This run uses the IHP SG13G2 PDK with a modified .lib file. The gates' delay, capacitance and power values were changed, so the results differ from those of the original IHP SG13G2. The other PDK files (.lef, .gds, wire RC) are unchanged.

File: config.mk
export PLATFORM = ihp-sg13g2
export DESIGN_NAME = seg7_scan
export DESIGN_NICKNAME = d
export VERILOG_FILES = /design/src/rtl/seg7_scan.sv
export SDC_FILE = /design/constraint.sdc
export NUM_CORES = 1
export LEC_CHECK = 0
export BUFFER_PORTS_ARGS = -buffer_cell sg13g2_buf_2
export CELL_PAD_IN_SITES_DETAIL_PLACEMENT = 0
export CELL_PAD_IN_SITES_GLOBAL_PLACEMENT = 2
export CORE_ASPECT_RATIO = 0.5
export CORE_MARGIN = 17
export CORE_UTILIZATION = 40
export DETAILED_ROUTE_END_ITERATION = 10
export GPL_TIMING_DRIVEN = 0
export HOLD_SLACK_MARGIN = 0.03
export LIB_FILES = /design/modified/sg13g2_stdcell_typ_1p20V_25C.lib
export PLACE_DENSITY_LB_ADDON = 0.15
export SYNTH_ARGS = -nofsm -noshare
export SYNTH_HDL_FRONTEND = slang
export SYNTH_SLANG_ARGS = --single-unit
File: constraint.sdc
create_clock -name clk -period 1.86 [get_ports clk]
set_clock_uncertainty 0.2 [all_clocks]
set_input_delay 0.093 -clock clk [delete_from_list [all_inputs] [get_ports clk]]
set_output_delay 0.093 -clock clk [all_outputs]
set_load 0.005 [all_outputs]
File: src/rtl/seg7_scan.sv
// Four-digit multiplexed common-anode seven-segment driver with title/result/guess modes.
// Build option: define SEG7_BLINK_EN to blink marked digits instead of lighting their dp.
module seg7_scan #(
   parameter int SCAN_CYCLES  = 100000,
   parameter int BLINK_CYCLES = 25000000
) (
   input  logic        clk,
   input  logic        rst,
   input  logic [15:0] signal,
   input  logic [3:0]  digit_selected,
   input  logic        is_title,
   input  logic        is_result,
   output logic [3:0]  an,
   output logic [6:0]  seg,
   output logic        dp
);

   localparam int SCAN_W = $clog2(SCAN_CYCLES);
   localparam logic [SCAN_W-1:0] SCAN_LAST = SCAN_W'(SCAN_CYCLES - 1);
   localparam logic [15:0] TITLE_TEXT = 16'h1a2b;
   localparam logic [6:0] SEG_BLANK = 7'h7f;

   logic [SCAN_W-1:0] scan_cnt;
   logic [1:0]        idx;
   logic [3:0]        nib;
   logic              marked;
   logic [6:0]        seg_d;
   logic              dp_d;

   function automatic logic [6:0] decode(input logic [3:0] n);
      logic [6:0] s;
      case (n)
         4'h0:    s = 7'h40;
         4'h1:    s = 7'h79;
         4'h2:    s = 7'h24;
         4'h3:    s = 7'h30;
         4'h4:    s = 7'h19;
         4'h5:    s = 7'h12;
         4'h6:    s = 7'h02;
         4'h7:    s = 7'h78;
         4'h8:    s = 7'h00;
         4'h9:    s = 7'h10;
         4'ha:    s = 7'h08;
         4'hb:    s = 7'h03;
         4'he:    s = 7'h3f;
         default: s = SEG_BLANK;
      endcase
      return s;
   endfunction

`ifdef SEG7_BLINK_EN
   localparam int BLINK_W = (BLINK_CYCLES > 1) ? $clog2(BLINK_CYCLES) : 1;
   localparam logic [BLINK_W-1:0] BLINK_LAST = BLINK_W'(BLINK_CYCLES - 1);

   logic [BLINK_W-1:0] blink_cnt;
   logic               blink_on;
   logic [3:0]         sel_prev;

   // A selection change restarts the on-phase so the new digit lights at once.
   always_ff @(posedge clk) begin
      if (rst) begin
         blink_cnt <= '0;
         blink_on  <= 1'b1;
         sel_prev  <= 4'b0000;
      end else begin
         sel_prev <= digit_selected;
         if (digit_selected != sel_prev) begin
            blink_cnt <= '0;
            blink_on  <= 1'b1;
         end else if (blink_cnt == BLINK_LAST) begin
            blink_cnt <= '0;
            blink_on  <= ~blink_on;
         end else begin
            blink_cnt <= blink_cnt + 1'b1;
         end
      end
   end
`endif

   always_comb begin
      nib    = signal[{idx, 2'b00} +: 4];
      marked = 1'b0;
      if (is_title) begin
         nib = TITLE_TEXT[{idx, 2'b00} +: 4];
      end else if (!is_result) begin
         marked = digit_selected[idx];
      end
      seg_d = decode(nib);
      dp_d  = 1'b1;
`ifdef SEG7_BLINK_EN
      if (marked && !blink_on) seg_d = SEG_BLANK;
`else
      if (marked) dp_d = 1'b0;
`endif
   end

   // Last cycle of each slot drives everything dark to avoid ghosting.
   always_ff @(posedge clk) begin
      if (rst) begin
         scan_cnt <= '0;
         idx      <= 2'd0;
         an       <= 4'b1111;
         seg      <= SEG_BLANK;
         dp       <= 1'b1;
      end else begin
         if (scan_cnt == SCAN_LAST) begin
            scan_cnt <= '0;
            idx      <= idx + 2'd1;
            an       <= 4'b1111;
            seg      <= SEG_BLANK;
            dp       <= 1'b1;
         end else begin
            scan_cnt <= scan_cnt + 1'b1;
            an       <= ~(4'b0001 << idx);
            seg      <= seg_d;
            dp       <= dp_d;
         end
      end
   end

endmodule

File: ihp-sg13g2_excerpts/config.mk
# Some lines of ihp-sg13g2/config.mk
# A value set with ?= is a default, which the design's own settings replace.
export DONT_USE_CELLS += \
sg13g2_lgcp_1 \
sg13g2_sighold \
sg13g2_slgcp_1 \
sg13g2_dfrbp_2
export MIN_ROUTING_LAYER    ?= Metal2
export MAX_ROUTING_LAYER    ?= Metal5
File: ihp-sg13g2_excerpts/tech.lef
# Some lines of ihp-sg13g2/lef/sg13g2_tech.lef
LAYER Metal2
  TYPE ROUTING ;
  DIRECTION VERTICAL ;
  PITCH 0.48 ;
  WIDTH 0.20 ;
END Metal2
LAYER Metal3
  TYPE ROUTING ;
  DIRECTION HORIZONTAL ;
  PITCH 0.42 ;
  WIDTH 0.20 ;
END Metal3
LAYER Metal4
  TYPE ROUTING ;
  DIRECTION VERTICAL ;
  PITCH 0.48 ;
  WIDTH 0.20 ;
END Metal4
LAYER Metal5
  TYPE ROUTING ;
  DIRECTION HORIZONTAL ;
  PITCH 0.42 ;
  WIDTH 0.20 ;
END Metal5
# Some lines of ihp-sg13g2/lef/sg13g2_stdcell.lef
SITE CoreSite
  CLASS CORE ;
  SIZE 0.48 BY 3.78 ;
END CoreSite
File: ihp-sg13g2_excerpts/setRC.tcl
# Some lines of ihp-sg13g2/setRC.tcl
# kohm/um and pF/um, for estimates until the routed wires are extracted.
set_layer_rc -layer Metal2 -resistance 2.53519E-03 -capacitance 1.69121E-04
set_layer_rc -layer Metal3 -resistance 1.54329E-03 -capacitance 1.82832E-04
set_layer_rc -layer Metal4 -resistance 6.31424E-04 -capacitance 1.66454E-04
set_layer_rc -layer Metal5 -resistance 6.84051E-04 -capacitance 8.57431E-05
set_wire_rc -signal -resistance 2.07259E-03 -capacitance 1.73072E-04
set_wire_rc -clock -resistance 2.48603E-03 -capacitance 1.44812E-04
File: ihp-sg13g2_excerpts/modified/cells.lib
/* Modified .lib (not the original IHP SG13G2 values) */
/* An excerpt, not the whole library; the values are the modified ones that the flow read. It holds,
   for a selection of cell families, the type with the most instances after synthesis of run 1. Some
   cells of the worst setup path after layout of run 1 are included. Delay tables are given for some
   arcs of that path, cut to the rows and columns near its slews and loads. Further tables are
   examples, with their first few index points only. Other cells, attributes and tables are omitted.
   */
/* /design/modified/sg13g2_stdcell_typ_1p20V_25C.lib (modified) */
library (sg13g2_stdcell_typ_1p20V_25C) {
  delay_model : table_lookup;
  capacitive_load_unit (1,pf);
  leakage_power_unit : "1pW";
  time_unit : "1ns";
  voltage_unit : "1V";
  input_threshold_pct_fall : 50;
  input_threshold_pct_rise : 50;
  nom_voltage : 1.2;
  output_threshold_pct_fall : 50;
  output_threshold_pct_rise : 50;
  slew_lower_threshold_pct_fall : 20;
  slew_lower_threshold_pct_rise : 20;
  slew_upper_threshold_pct_fall : 80;
  slew_upper_threshold_pct_rise : 80;
  power_lut_template (POWER_7x7ds1) {
    variable_1 : input_transition_time;
    variable_2 : total_output_net_capacitance;
  }
  lu_table_template (TIMING_DELAY_7x7ds1) {
    variable_1 : input_net_transition;
    variable_2 : total_output_net_capacitance;
  }
  power_lut_template (passive_POWER_7x1ds1) {
    variable_1 : input_transition_time;
  }
  cell (sg13g2_a21oi_1) {
    area : 9.072;
    cell_leakage_power : 139.662;
    pin (Y) {
      direction : "output";
      function : "!((A1*A2)+B1)";
      max_capacitance : 0.3;
      timing () {
        related_pin : "A1";
        timing_sense : negative_unate;
        timing_type : combinational;
        cell_rise (TIMING_DELAY_7x7ds1) {
          index_1 ("0.0186, 0.0966, 0.174");
          index_2 ("0.001, 0.0234");
          values ( \
            "0.0286152, 0.109009", \
            "0.0443152, 0.128809", \
            "0.0529093, 0.145456" \
          );
        }
      }
    }
    pin (A1) {
      direction : "input";
      capacitance : 0.00298378;
    }
    pin (A2) {
      direction : "input";
      capacitance : 0.003019;
    }
    pin (B1) {
      direction : "input";
      capacitance : 0.00284951;
    }
  }
  cell (sg13g2_and2_1) {
    area : 9.072;
    cell_leakage_power : 132.106;
    pin (X) {
      direction : "output";
      function : "(A*B)";
      max_capacitance : 0.3;
    }
    pin (A) {
      direction : "input";
      capacitance : 0.00376299;
    }
    pin (B) {
      direction : "input";
      capacitance : 0.00375346;
    }
  }
  cell (sg13g2_and4_1) {
    area : 14.5152;
    pin (X) {
      direction : "output";
      function : "(A*B*C*D)";
      max_capacitance : 0.3;
      timing () {
        related_pin : "A";
        timing_sense : positive_unate;
        timing_type : combinational;
        cell_rise (TIMING_DELAY_7x7ds1) {
          index_1 ("0.0966, 0.174");
          index_2 ("0.001, 0.0234, 0.039");
          values ( \
            "0.0748072, 0.118255, 0.141908", \
            "0.087581, 0.131505, 0.155316" \
          );
        }
      }
    }
    pin (A) {
      direction : "input";
      capacitance : 0.00350726;
    }
    pin (B) {
      direction : "input";
      capacitance : 0.00369377;
    }
    pin (C) {
      direction : "input";
      capacitance : 0.00368696;
    }
    pin (D) {
      direction : "input";
      capacitance : 0.00369874;
    }
  }
  cell (sg13g2_buf_2) {
    area : 9.072;
    cell_leakage_power : 206.961;
    pin (X) {
      direction : "output";
      function : "A";
      max_capacitance : 0.6;
    }
    pin (A) {
      direction : "input";
      capacitance : 0.00306453;
    }
  }
  cell (sg13g2_buf_8) {
    area : 23.5872;
    pin (X) {
      direction : "output";
      function : "A";
      max_capacitance : 2.4;
      timing () {
        related_pin : "A";
        timing_sense : positive_unate;
        timing_type : combinational;
        cell_rise (TIMING_DELAY_7x7ds1) {
          index_1 ("0.0966, 0.174");
          index_2 ("0.001, 0.1872");
          values ( \
            "0.0562071, 0.100617", \
            "0.0709656, 0.116554" \
          );
        }
      }
    }
    pin (A) {
      direction : "input";
      capacitance : 0.010022;
    }
  }
  cell (sg13g2_dfrbpq_1) {
    area : 48.9888;
    cell_leakage_power : 969.98;
    pin (Q) {
      direction : "output";
      function : "IQ";
      max_capacitance : 0.3;
      timing () {
        related_pin : "CLK";
        timing_sense : non_unate;
        timing_type : rising_edge;
        cell_rise (TIMING_DELAY_7x7ds1) {
          index_1 ("0.0186, 0.0966");
          index_2 ("0.001, 0.0234, 0.039, 0.0648");
          values ( \
            "0.132865, 0.188323, 0.225141, 0.286231", \
            "0.164801, 0.220747, 0.257664, 0.318449" \
          );
        }
      }
    }
    pin (CLK) {
      direction : "input";
      capacitance : 0.00324053;
      internal_power () {
        rise_power (passive_POWER_7x1ds1) {
          index_1 ("0.0186, 0.0966, 0.174");
          values ( \
            "0.00706995, 0.00682272, 0.00683962" \
          );
        }
      }
    }
    pin (D) {
      direction : "input";
      capacitance : 0.00166096;
    }
    pin (RESET_B) {
      direction : "input";
      capacitance : 0.00595139;
    }
    ff (IQ,IQN) {
      clear : "RESET_B'";
      clocked_on : "CLK";
      next_state : "D";
    }
  }
  cell (sg13g2_inv_1) {
    area : 5.4432;
    cell_leakage_power : 98.285;
    pin (Y) {
      direction : "output";
      function : "!(A)";
      max_capacitance : 0.3;
      timing () {
        related_pin : "A";
        timing_sense : negative_unate;
        timing_type : combinational;
        cell_rise (TIMING_DELAY_7x7ds1) {
          index_1 ("0.0186, 0.0966, 0.174");
          index_2 ("0.001, 0.0234, 0.039");
          values ( \
            "0.0117219, 0.0483912, 0.0730381", \
            "0.022705, 0.072606, 0.0982349", \
            "0.0281918, 0.0917871, 0.120405" \
          );
        }
      }
    }
    pin (A) {
      direction : "input";
      capacitance : 0.00381371;
    }
  }
  cell (sg13g2_mux2_1) {
    area : 18.144;
    cell_leakage_power : 246.339;
    pin (X) {
      direction : "output";
      function : "(!S*A0)+(S*A1)";
      max_capacitance : 0.3;
      timing () {
        related_pin : "A0";
        timing_sense : positive_unate;
        timing_type : combinational;
        cell_rise (TIMING_DELAY_7x7ds1) {
          index_1 ("0.0186, 0.0966");
          index_2 ("0.001, 0.0234");
          values ( \
            "0.0451022, 0.0854183", \
            "0.0653764, 0.105882" \
          );
        }
      }
      internal_power () {
        related_pin : "S";
        rise_power (POWER_7x7ds1) {
          index_1 ("0.0186, 0.0966");
          index_2 ("0.001, 0.0234, 0.039");
          values ( \
            "0.00880447, 0.00917365, 0.00920032", \
            "0.00871587, 0.00906633, 0.00912298" \
          );
        }
      }
    }
    pin (A0) {
      direction : "input";
      capacitance : 0.00408741;
    }
    pin (A1) {
      direction : "input";
      capacitance : 0.00424038;
    }
    pin (S) {
      direction : "input";
      capacitance : 0.00742396;
    }
  }
  cell (sg13g2_nand2_1) {
    area : 7.2576;
    cell_leakage_power : 139.742;
    pin (Y) {
      direction : "output";
      function : "!(A*B)";
      max_capacitance : 0.3;
    }
    pin (A) {
      direction : "input";
      capacitance : 0.00357855;
    }
    pin (B) {
      direction : "input";
      capacitance : 0.00369287;
    }
  }
  cell (sg13g2_nand4_1) {
    area : 10.8864;
    pin (Y) {
      direction : "output";
      function : "!(A*B*C*D)";
      max_capacitance : 0.3;
      timing () {
        related_pin : "B";
        timing_sense : negative_unate;
        timing_type : combinational;
        cell_fall (TIMING_DELAY_7x7ds1) {
          index_1 ("0.0186, 0.0966");
          index_2 ("0.001, 0.0234");
          values ( \
            "0.0662376, 0.231754", \
            "0.0903072, 0.261539" \
          );
        }
      }
    }
    pin (A) {
      direction : "input";
      capacitance : 0.00356008;
    }
    pin (B) {
      direction : "input";
      capacitance : 0.00373282;
    }
    pin (C) {
      direction : "input";
      capacitance : 0.00375605;
    }
    pin (D) {
      direction : "input";
      capacitance : 0.00371918;
    }
  }
  cell (sg13g2_nor2_1) {
    area : 7.2576;
    cell_leakage_power : 117.751;
    pin (Y) {
      direction : "output";
      function : "!(A+B)";
      max_capacitance : 0.3;
      timing () {
        related_pin : "A";
        timing_sense : negative_unate;
        timing_type : combinational;
        cell_fall (TIMING_DELAY_7x7ds1) {
          index_1 ("0.0966, 0.174");
          index_2 ("0.001, 0.0234");
          values ( \
            "0.0293189, 0.0702508", \
            "0.0379124, 0.0904276" \
          );
        }
      }
      internal_power () {
        related_pin : "B";
        rise_power (POWER_7x7ds1) {
          index_1 ("0.0186, 0.0966, 0.174");
          index_2 ("0.001, 0.0234");
          values ( \
            "0.00234026, 0.00277798", \
            "0.00225287, 0.00251261", \
            "0.00241431, 0.00248944" \
          );
        }
      }
    }
    pin (A) {
      direction : "input";
      capacitance : 0.0040137;
    }
    pin (B) {
      direction : "input";
      capacitance : 0.00385316;
    }
  }
  cell (sg13g2_o21ai_1) {
    area : 9.072;
    cell_leakage_power : 233.018;
    pin (Y) {
      direction : "output";
      function : "!((A1+A2)*B1)";
      max_capacitance : 0.3;
      timing () {
        related_pin : "A1";
        timing_sense : negative_unate;
        timing_type : combinational;
        cell_rise (TIMING_DELAY_7x7ds1) {
          index_1 ("0.174, 0.3294");
          index_2 ("0.001, 0.0234, 0.039");
          values ( \
            "0.113884, 0.283765, 0.391799", \
            "0.14018, 0.334521, 0.447091" \
          );
        }
      }
    }
    pin (A1) {
      direction : "input";
      capacitance : 0.00451788;
    }
    pin (A2) {
      direction : "input";
      capacitance : 0.0044764;
    }
    pin (B1) {
      direction : "input";
      capacitance : 0.0043009;
    }
  }
  cell (sg13g2_or2_1) {
    area : 9.072;
    cell_leakage_power : 205.662;
    pin (X) {
      direction : "output";
      function : "(A+B)";
      max_capacitance : 0.3;
      timing () {
        related_pin : "A";
        timing_sense : positive_unate;
        timing_type : combinational;
        cell_rise (TIMING_DELAY_7x7ds1) {
          index_1 ("0.0186, 0.0966, 0.174");
          index_2 ("0.001, 0.0234, 0.039");
          values ( \
            "0.0349474, 0.0758514, 0.10278", \
            "0.0579888, 0.0992174, 0.126179", \
            "0.0728481, 0.114616, 0.141552" \
          );
        }
      }
    }
    pin (A) {
      direction : "input";
      capacitance : 0.00311063;
    }
    pin (B) {
      direction : "input";
      capacitance : 0.00289437;
    }
  }
  cell (sg13g2_tiehi) {
    area : 7.2576;
    cell_leakage_power : 121.939;
    pin (L_HI) {
      direction : "output";
      function : "1";
    }
  }
  cell (sg13g2_xor2_1) {
    area : 14.5152;
    cell_leakage_power : 360.393;
    pin (X) {
      direction : "output";
      function : "(A^B)";
      max_capacitance : 0.3;
      timing () {
        related_pin : "A";
        timing_sense : non_unate;
        timing_type : combinational;
        cell_rise (TIMING_DELAY_7x7ds1) {
          index_1 ("0.0186, 0.0966, 0.174");
          index_2 ("0.001, 0.0234");
          values ( \
            "0.0557899, 0.181134", \
            "0.0829726, 0.212579", \
            "0.0996075, 0.239048" \
          );
        }
      }
    }
    pin (A) {
      direction : "input";
      capacitance : 0.0064347;
    }
    pin (B) {
      direction : "input";
      capacitance : 0.00575188;
    }
  }
}
(results with the modified .lib)
The excerpt's cells in the synthesized netlist of run 1
Cells by type
  dfrbpq_1: count 31, area 1518.7 sq um
  nor2_1: count 28, area 203.2 sq um
  xor2_1: count 11, area 159.7 sq um
  nand2_1: count 10, area 72.6 sq um
  mux2_1: count 9, area 163.3 sq um
  a21oi_1: count 9, area 81.6 sq um
  o21ai_1: count 8, area 72.6 sq um
  nand4_1: count 6, area 65.3 sq um
  and2_1: count 6, area 54.4 sq um
  inv_1: count 6, area 32.7 sq um
  buf_2: count 4, area 36.3 sq um
  or2_1: count 2, area 18.1 sq um
  buf_8: count 1, area 23.6 sq um
  and4_1: count 1, area 14.5 sq um
  tiehi: count 1, area 7.3 sq um
  types not in the excerpt (15): count 55, area 696.7 sq um
  total: count 188, area 3220.5 sq um

Slew, load and delay along the final worst setup path of run 1
Loads are pin plus wire capacitance. Wire resistance can move a delay away from a plain table lookup.
Launch
  path type: register -> register
  clock arrival at the launching flip-flop: 0.1262 ns
Arc by arc
  dfrbpq_1: timing arc CLK->Q, edges rise->rise, input wire delay 0.0000 ns, input slew 0.0216 ns, output load 0.0309 pF, cell delay 0.2069 ns, output arrival 0.3331 ns
  and4_1: timing arc A->X, edges rise->rise, input wire delay 0.0005 ns, input slew 0.1112 ns, output load 0.0166 pF, cell delay 0.1075 ns, output arrival 0.4411 ns
  nand4_1: timing arc B->Y, edges rise->fall, input wire delay 0.0001 ns, input slew 0.0472 ns, output load 0.0175 pF, cell delay 0.1986 ns, output arrival 0.6397 ns
  o21ai_1: timing arc A1->Y, edges fall->rise, input wire delay 0.0003 ns, input slew 0.2059 ns, output load 0.0164 pF, cell delay 0.2396 ns, output arrival 0.8797 ns
  buf_2: timing arc A->X, edges rise->rise, input wire delay 0.0002 ns, input slew 0.2089 ns, output load 0.0150 pF, cell delay 0.0888 ns, output arrival 0.9687 ns
  buf_1: timing arc A->X, edges rise->rise, input wire delay 0.0001 ns, input slew 0.0286 ns, output load 0.0603 pF, cell delay 0.1326 ns, output arrival 1.1014 ns
  buf_8: timing arc A->X, edges rise->rise, input wire delay 0.0016 ns, input slew 0.1498 ns, output load 0.0139 pF, cell delay 0.0695 ns, output arrival 1.1724 ns
  buf_1: timing arc A->X, edges rise->rise, input wire delay 0.0001 ns, input slew 0.0161 ns, output load 0.0453 pF, cell delay 0.1046 ns, output arrival 1.2772 ns
  nor2_1: timing arc A->Y, edges rise->fall, input wire delay 0.0004 ns, input slew 0.1136 ns, output load 0.0034 pF, cell delay 0.0358 ns, output arrival 1.3134 ns
End of the path
  data arrival time: 1.3134 ns
  required time: 1.6900 ns
  slack: 0.3765 ns

(results with the modified .lib)
==> out/results.ini, run 1 <==
[cells_and_area]
nFillCells = 445
num-nets-final = 298
syn_to_final_growth_pct = 24.3
final-instance-count-excl-fill = 273
layout-drive-gt1-share_pct = 19.4
num_antenna_cells = 0

[timing]
setup_slack_ps = 377
fmax_mhz = 674
hold_viol_final = 0
drv_fanout = 0
drv_slew = 0
finalSetupViolations = 0
rsz0062_at_grt = no
whs_ps = 47.0
period_needed_ps = 1480
tns_ps = 0
worst_pin_slew_ps = 363
relSlewSlack_pct = 85.5
post-route-period-util_pct = 79.8

[synthesis]
synth_common_cells = 31 x dfrbpq_1, 28 x nor2_1, 11 x xor2_1, 10 x nand2_1, 10 x xnor2_1
synth.top_cell.area_share_pct = 47.2
synth_area_leaders = dfrbpq_1 47%, nor2_1 6.3%, mux2_1 5.1%
synthXorXnorAreaFrac_pct = 9.46
muxShareOfSynthArea_pct = 8.62
synthSimpleGateAreaFrac_pct = 23.8
ys_ff_latch = 31
seq_area_frac_synth_pct = 47.2
synth_top_area_cell = dfrbpq_1
ys.flop_type = dfrbpq_1
synth_comb_area_leader = simple AND/OR/NAND/NOR gates
synth_most_common_cell = dfrbpq_1
synthDistinctLibCells = 30
synth-warning-count = 1
postSynthCellCount = 188
synth_area_per_cell_um2 = 17.1
synth_area_um2 = 3220
synth_compound_area_share_pct = 7.38

[routing]
dr.pass1.iters = 4
drt_first_iter_violations = 98
wirelength_mm = 5.52
vias_per_cell = 5.16
dr_total_vias = 1408
drtAntennaViolNets = 0
wl_per_cell_um = 20.2
drc = 0

[clocking]
clk_pin_slew_ps = 20
numCtsBuffers = 9
postCtsSetupBuffers = 0
clk_latency_ps = 130
ctsResizeCount = 0
cts_buffer_depth = 2
cts_tree = built
cts.sinks = 31
cts_root_buf = buf_4
cts.htree.levels = 3

[grt]
busiest_layer = Metal2
use_metal3_pct = 7.81
grt_pass1_vias = 1462
grt_util_all_layers_pct = 5.24
grt_pass1_wl_mm = 8.94
grt-ovfl-total = 0
grt.metal4_usage_pct = 0
grt_use_metal2_pct = 14.0
antenna_found_initial = 0
grt_start_max_net_pins = 9

[place]
port_buffers = 35
dp_hpwl_mm = 4.30
post-place-ws_ps = 335
gp_congestion = 0.437
placedCellCount = 259

[floorplanning]
die_x_um = 161
dieArea_um2 = 15700
start_util_pct = 42.2
taps = 0
core_um2 = 7640
ios = 36
rows = 16
die_h_um = 97.5

[critical_path]
start_kind = flop
slowest_stage = o21ai_1
critPathRequiredTime_ps = 1690
critPathKind = reg2reg
crit_top_cell = buf_1
crit_path_end_kind = flop
cp_cell_sequence = and4_1 -> nand4_1 -> o21ai_1 -> buf_2 -> buf_1 -> buf_8 -> buf_1 -> nor2_1
critPathArrivalTime_ps = 1310
cp_max_fo = 8
max_stage_delay_ps = 240

[status]
status = completed

[pwr]
cellPowerDensity_nw_per_um2 = 260
peakVddDrop_mv = 3.44
leakagePower_nw = 485
total_power_mw = 1.04

[hold_path]
worst_hold_path_type = in2reg

[job]
cap_violations = 0

-- worst max-delay path, delay by kind of cell, from the launching register on --
family | cells | cell delay [ps]
simple gates | 3 | 350
compound gates | 1 | 240
buf+inv | 4 | 390
flops | 1 | 210
-- cells by family after synthesis --
logic type,count (synthesis)
and+or+nand+nor,87
DFF,31
AOI/OAI and AO/OA,23
xor gates and xnor gates,21
buffers and inverters,13
muxes,12
other,1
-- placed cells by master (no fill, tap or decap), types with 9 or more instances in the layout --
master / count
xnor2_1: 10
dfrbpq_1: 31
nor2_1: 28
nand3_1: 9
a21oi_1: 9
buf_4: 9
nand2_1: 10
xor2_1: 11
tiehi: 31
mux2_1: 9
buf_2: 40
-- per-stage QoR --
stage,util (%),instance area [µm²]
after floorplan,-,3440
after global placement,49.2,3760
after detailed placement,49.8,3800
after CTS,52.4,4000
after global routing,52.4,4000
final,52.4,4000
-- repair_timing --
item | 4_1_cts | 5_1_grt
hold buffers | 4 | 0
endpoints found under the setup margin | 0 | 0
endpoints found under the hold margin | 7 | 0
-- per-layer routing --
metal	vias up	routed length, µm
Metal2	583	3310
Metal1	812	-
Metal3	13	2150
Metal4	0	61
Metal5	-	0
-- power by group --
part           switching [mW]  internal (mW)  total [mW]
clock network           0.170          0.180       0.351
logic                  0.0566         0.0482       0.105
registers             0.00666          0.578       0.585
-- path summary, 6_finish.rpt --
path / slack, ps / endpoint / startpoint / cells past startpoint
hold reg to reg: 70 / scan_cnt[0] / scan_cnt[0] / 1
hold / removal: 50 / seg[0] / signal[2] / 5
setup / recovery: 380 / scan_cnt[9] / scan_cnt[0] / 8
setup reg to reg: 380 / scan_cnt[9] / scan_cnt[0] / 8
-- final cells by class --
class | instances | area (µm²) | area share [%]
inverter | 6 | 32.7 | 0.816
sequential | 31 | 1520 | 37.9
timing repair buffer | 45 | 426 | 10.6
tie | 31 | 225 | 5.62
multi-input combinational | 143 | 1590 | 39.6
buffer | 7 | 74.4 | 1.86
clock buffer | 10 | 140 | 3.49
-- flip-flops by register name, indices dropped and copies added, names as in the netlist --
register / cells
idx: 2
scan_cnt: 17
dp: 1
seg: 7
an: 4
(Power assumes the default switching activity.)
==> run 2: changes to the inputs <==
CORE_UTILIZATION = 33   (was 40)
clock period = 1.3 ns   (was 1.86 ns; I/O delays follow)
(results with the modified .lib)
==> out/results.ini, run 2 (synthesized netlist as in run 1, its figures left out) <==
[status]
status = completed

[timing]
setup_slack_ps = 83.3  ; -293 ps
drv_slew = 0  ; unchanged
hold_viol_final = 0  ; unchanged
fmax_mhz = 822  ; +22%
finalSetupViolations = 0  ; unchanged
post-route-period-util_pct = 93.6  ; +14 points
drv_fanout = 0  ; unchanged
worst_pin_slew_ps = 326  ; -37.1 ps
period_needed_ps = 1220  ; -267 ps
relSlewSlack_pct = 87.0  ; +1.5 points

[grt]
grt_pass1_vias = 1581  ; +8.1%
grt_start_max_net_pins = 9  ; unchanged
grt_util_all_layers_pct = 4.76  ; -0.48 points
grt_pass1_wl_mm = 9.58  ; +7.2%
antenna_found_initial = 0  ; unchanged
grt-ovfl-total = 0  ; unchanged

[cells_and_area]
design_area_um2 = 4170  ; +4.2%
final_cell_mix = 45 x buf_2, 31 x tiehi, 29 x dfrbpq_1, 28 x nor2_1, 13 x buf_1
largest_register_ff_count = 17  ; unchanged
largest_register = scan_cnt
nFillCells = 549  ; +23%
layout_commonest_cell = buf_2
layout-drive-gt1-share_pct = 21.2  ; +1.8 points
num-nets-final = 308  ; +3.4%
multi_input_comb_area_um2 = 1590  ; unchanged
num_antenna_cells = 0  ; unchanged
regArea_um2 = 1520  ; +0.24%
reg.largest.list = scan_cnt x17, seg x7, an x4
syn_to_final_growth_pct = 29.5

[floorplanning]
die_x_um = 174  ; +8.0%
ios = 36  ; unchanged
taps = 0  ; unchanged
die_h_um = 104  ; +6.6%
core_um2 = 8940  ; +17%
dieArea_um2 = 18000  ; +15%
rows = 17  ; +1
start_util_pct = 36.0  ; -6.2 points

[place]
post-place-ws_ps = -208  ; -543 ps
dp_hpwl_mm = 4.58  ; +6.6%
place_area_um2 = 3800  ; unchanged
gp_congestion = 0.454  ; +4.0%
port_buffers = 35  ; unchanged

[clocking]
cts_root_buf = buf_8
clk_latency_ps = 100  ; -30 ps
numCtsBuffers = 9  ; unchanged
cts.sinks = 31  ; unchanged
clk_pin_slew_ps = 20  ; about the same
cts.htree.levels = 3  ; unchanged
cts_buffer_depth = 2  ; unchanged
cts_tree = built

[critical_path]
critPathArrivalTime_ps = 1010  ; -300 ps
critPathRequiredTime_ps = 1100  ; -590 ps
start_kind = flop
worstSetupStartpoint = idx[0]
cp_max_fo = 8  ; unchanged
critPathKind = reg2reg
crit_path_end_kind = flop
worstReg2RegStart = idx[0]

[routing]
wirelength_mm = 5.87  ; +6.4%
drt_first_iter_violations = 104  ; +6.1%
dr_total_vias = 1507  ; +7.0%
drc = 0  ; unchanged
vias_per_cell = 5.33  ; +3.2%
wl_per_cell_um = 20.8  ; +2.6%
dr.pass1.iters = 4  ; unchanged
drtAntennaViolNets = 0  ; unchanged

[pwr]
leakagePower_nw = 631  ; +30%
peakVddDrop_mv = 8.05  ; +130%
total_power_mw = 1.80  ; +73%
cellPowerDensity_nw_per_um2 = 431  ; +66%

[job]
cap_violations = 0  ; unchanged

[hold_path]
hold_start = scan_cnt[0]
worst_hold_path_type = reg2reg

[run 2: path summary, 6_finish.rpt]
kind	end	slack, ps	cells past startpoint
worst max register to register	seg[3]	80	8
worst min register to register	scan_cnt[0]	40	1
worst min-delay path	scan_cnt[0]	40	1
worst max-delay path	seg[3]	80	8
[run 2: per-layer routing]
layer	vias to the layer above	track usage (%)	wire length, µm
Metal5	-	0	0
Metal4	0	0	94
Metal3	23	7.34	2380
Metal2	646	12.4	3400
Metal1	838	-	-
[run 2: worst max-delay path, stage by stage, from the launching register on]
cell      delay, ps
dfrbpq_1        140
buf_2            90
buf_2            60
buf_1           150
nand2b_1        150
nor3_1           30
a221oi_1         80
nand4_1         160
nand3_1          60
[run 2: timing repair]
item                       4_1_cts  5_1_grt
hold endpoints to repair         7        0
pin swaps                        3        3
setup endpoints to repair       17       11
resized for setup                1        4
setup buffers                    6        4
hold buffers                     4        0
gates cloned                     0        0
[run 2: final cells by class]
type / instances / area share (%)
inverter: 6 / 0.783
sequential: 31 / 36.5
buffer: 7 / 1.78
multi-input combinational: 143 / 38.1
clock buffer: 10 / 5.31
timing repair buffer: 55 / 12.2
tie: 31 / 5.39
[run 2: stage by stage]
step | hold WS, ps | TNS (ps) | util, % | std cells
after floorplan | -94.1 | 0 | - | 218
after global placement | -34.1 | 0 | 42.0 | 253
after detailed placement | -32.8 | -1890 | 42.5 | 259
after CTS | 57.7 | 0 | 46.2 | 279
after global routing | 51.2 | -5.46 | 46.6 | 283
final | 36.2 | 0 | 46.6 | 283
[run 2: where the power goes]
group          switching [mW]  total, mW  internal, mW
clock                   0.301      0.805         0.503
combinational          0.0840      0.155        0.0707
sequential            0.00972      0.839         0.830
total                   0.395       1.80          1.40
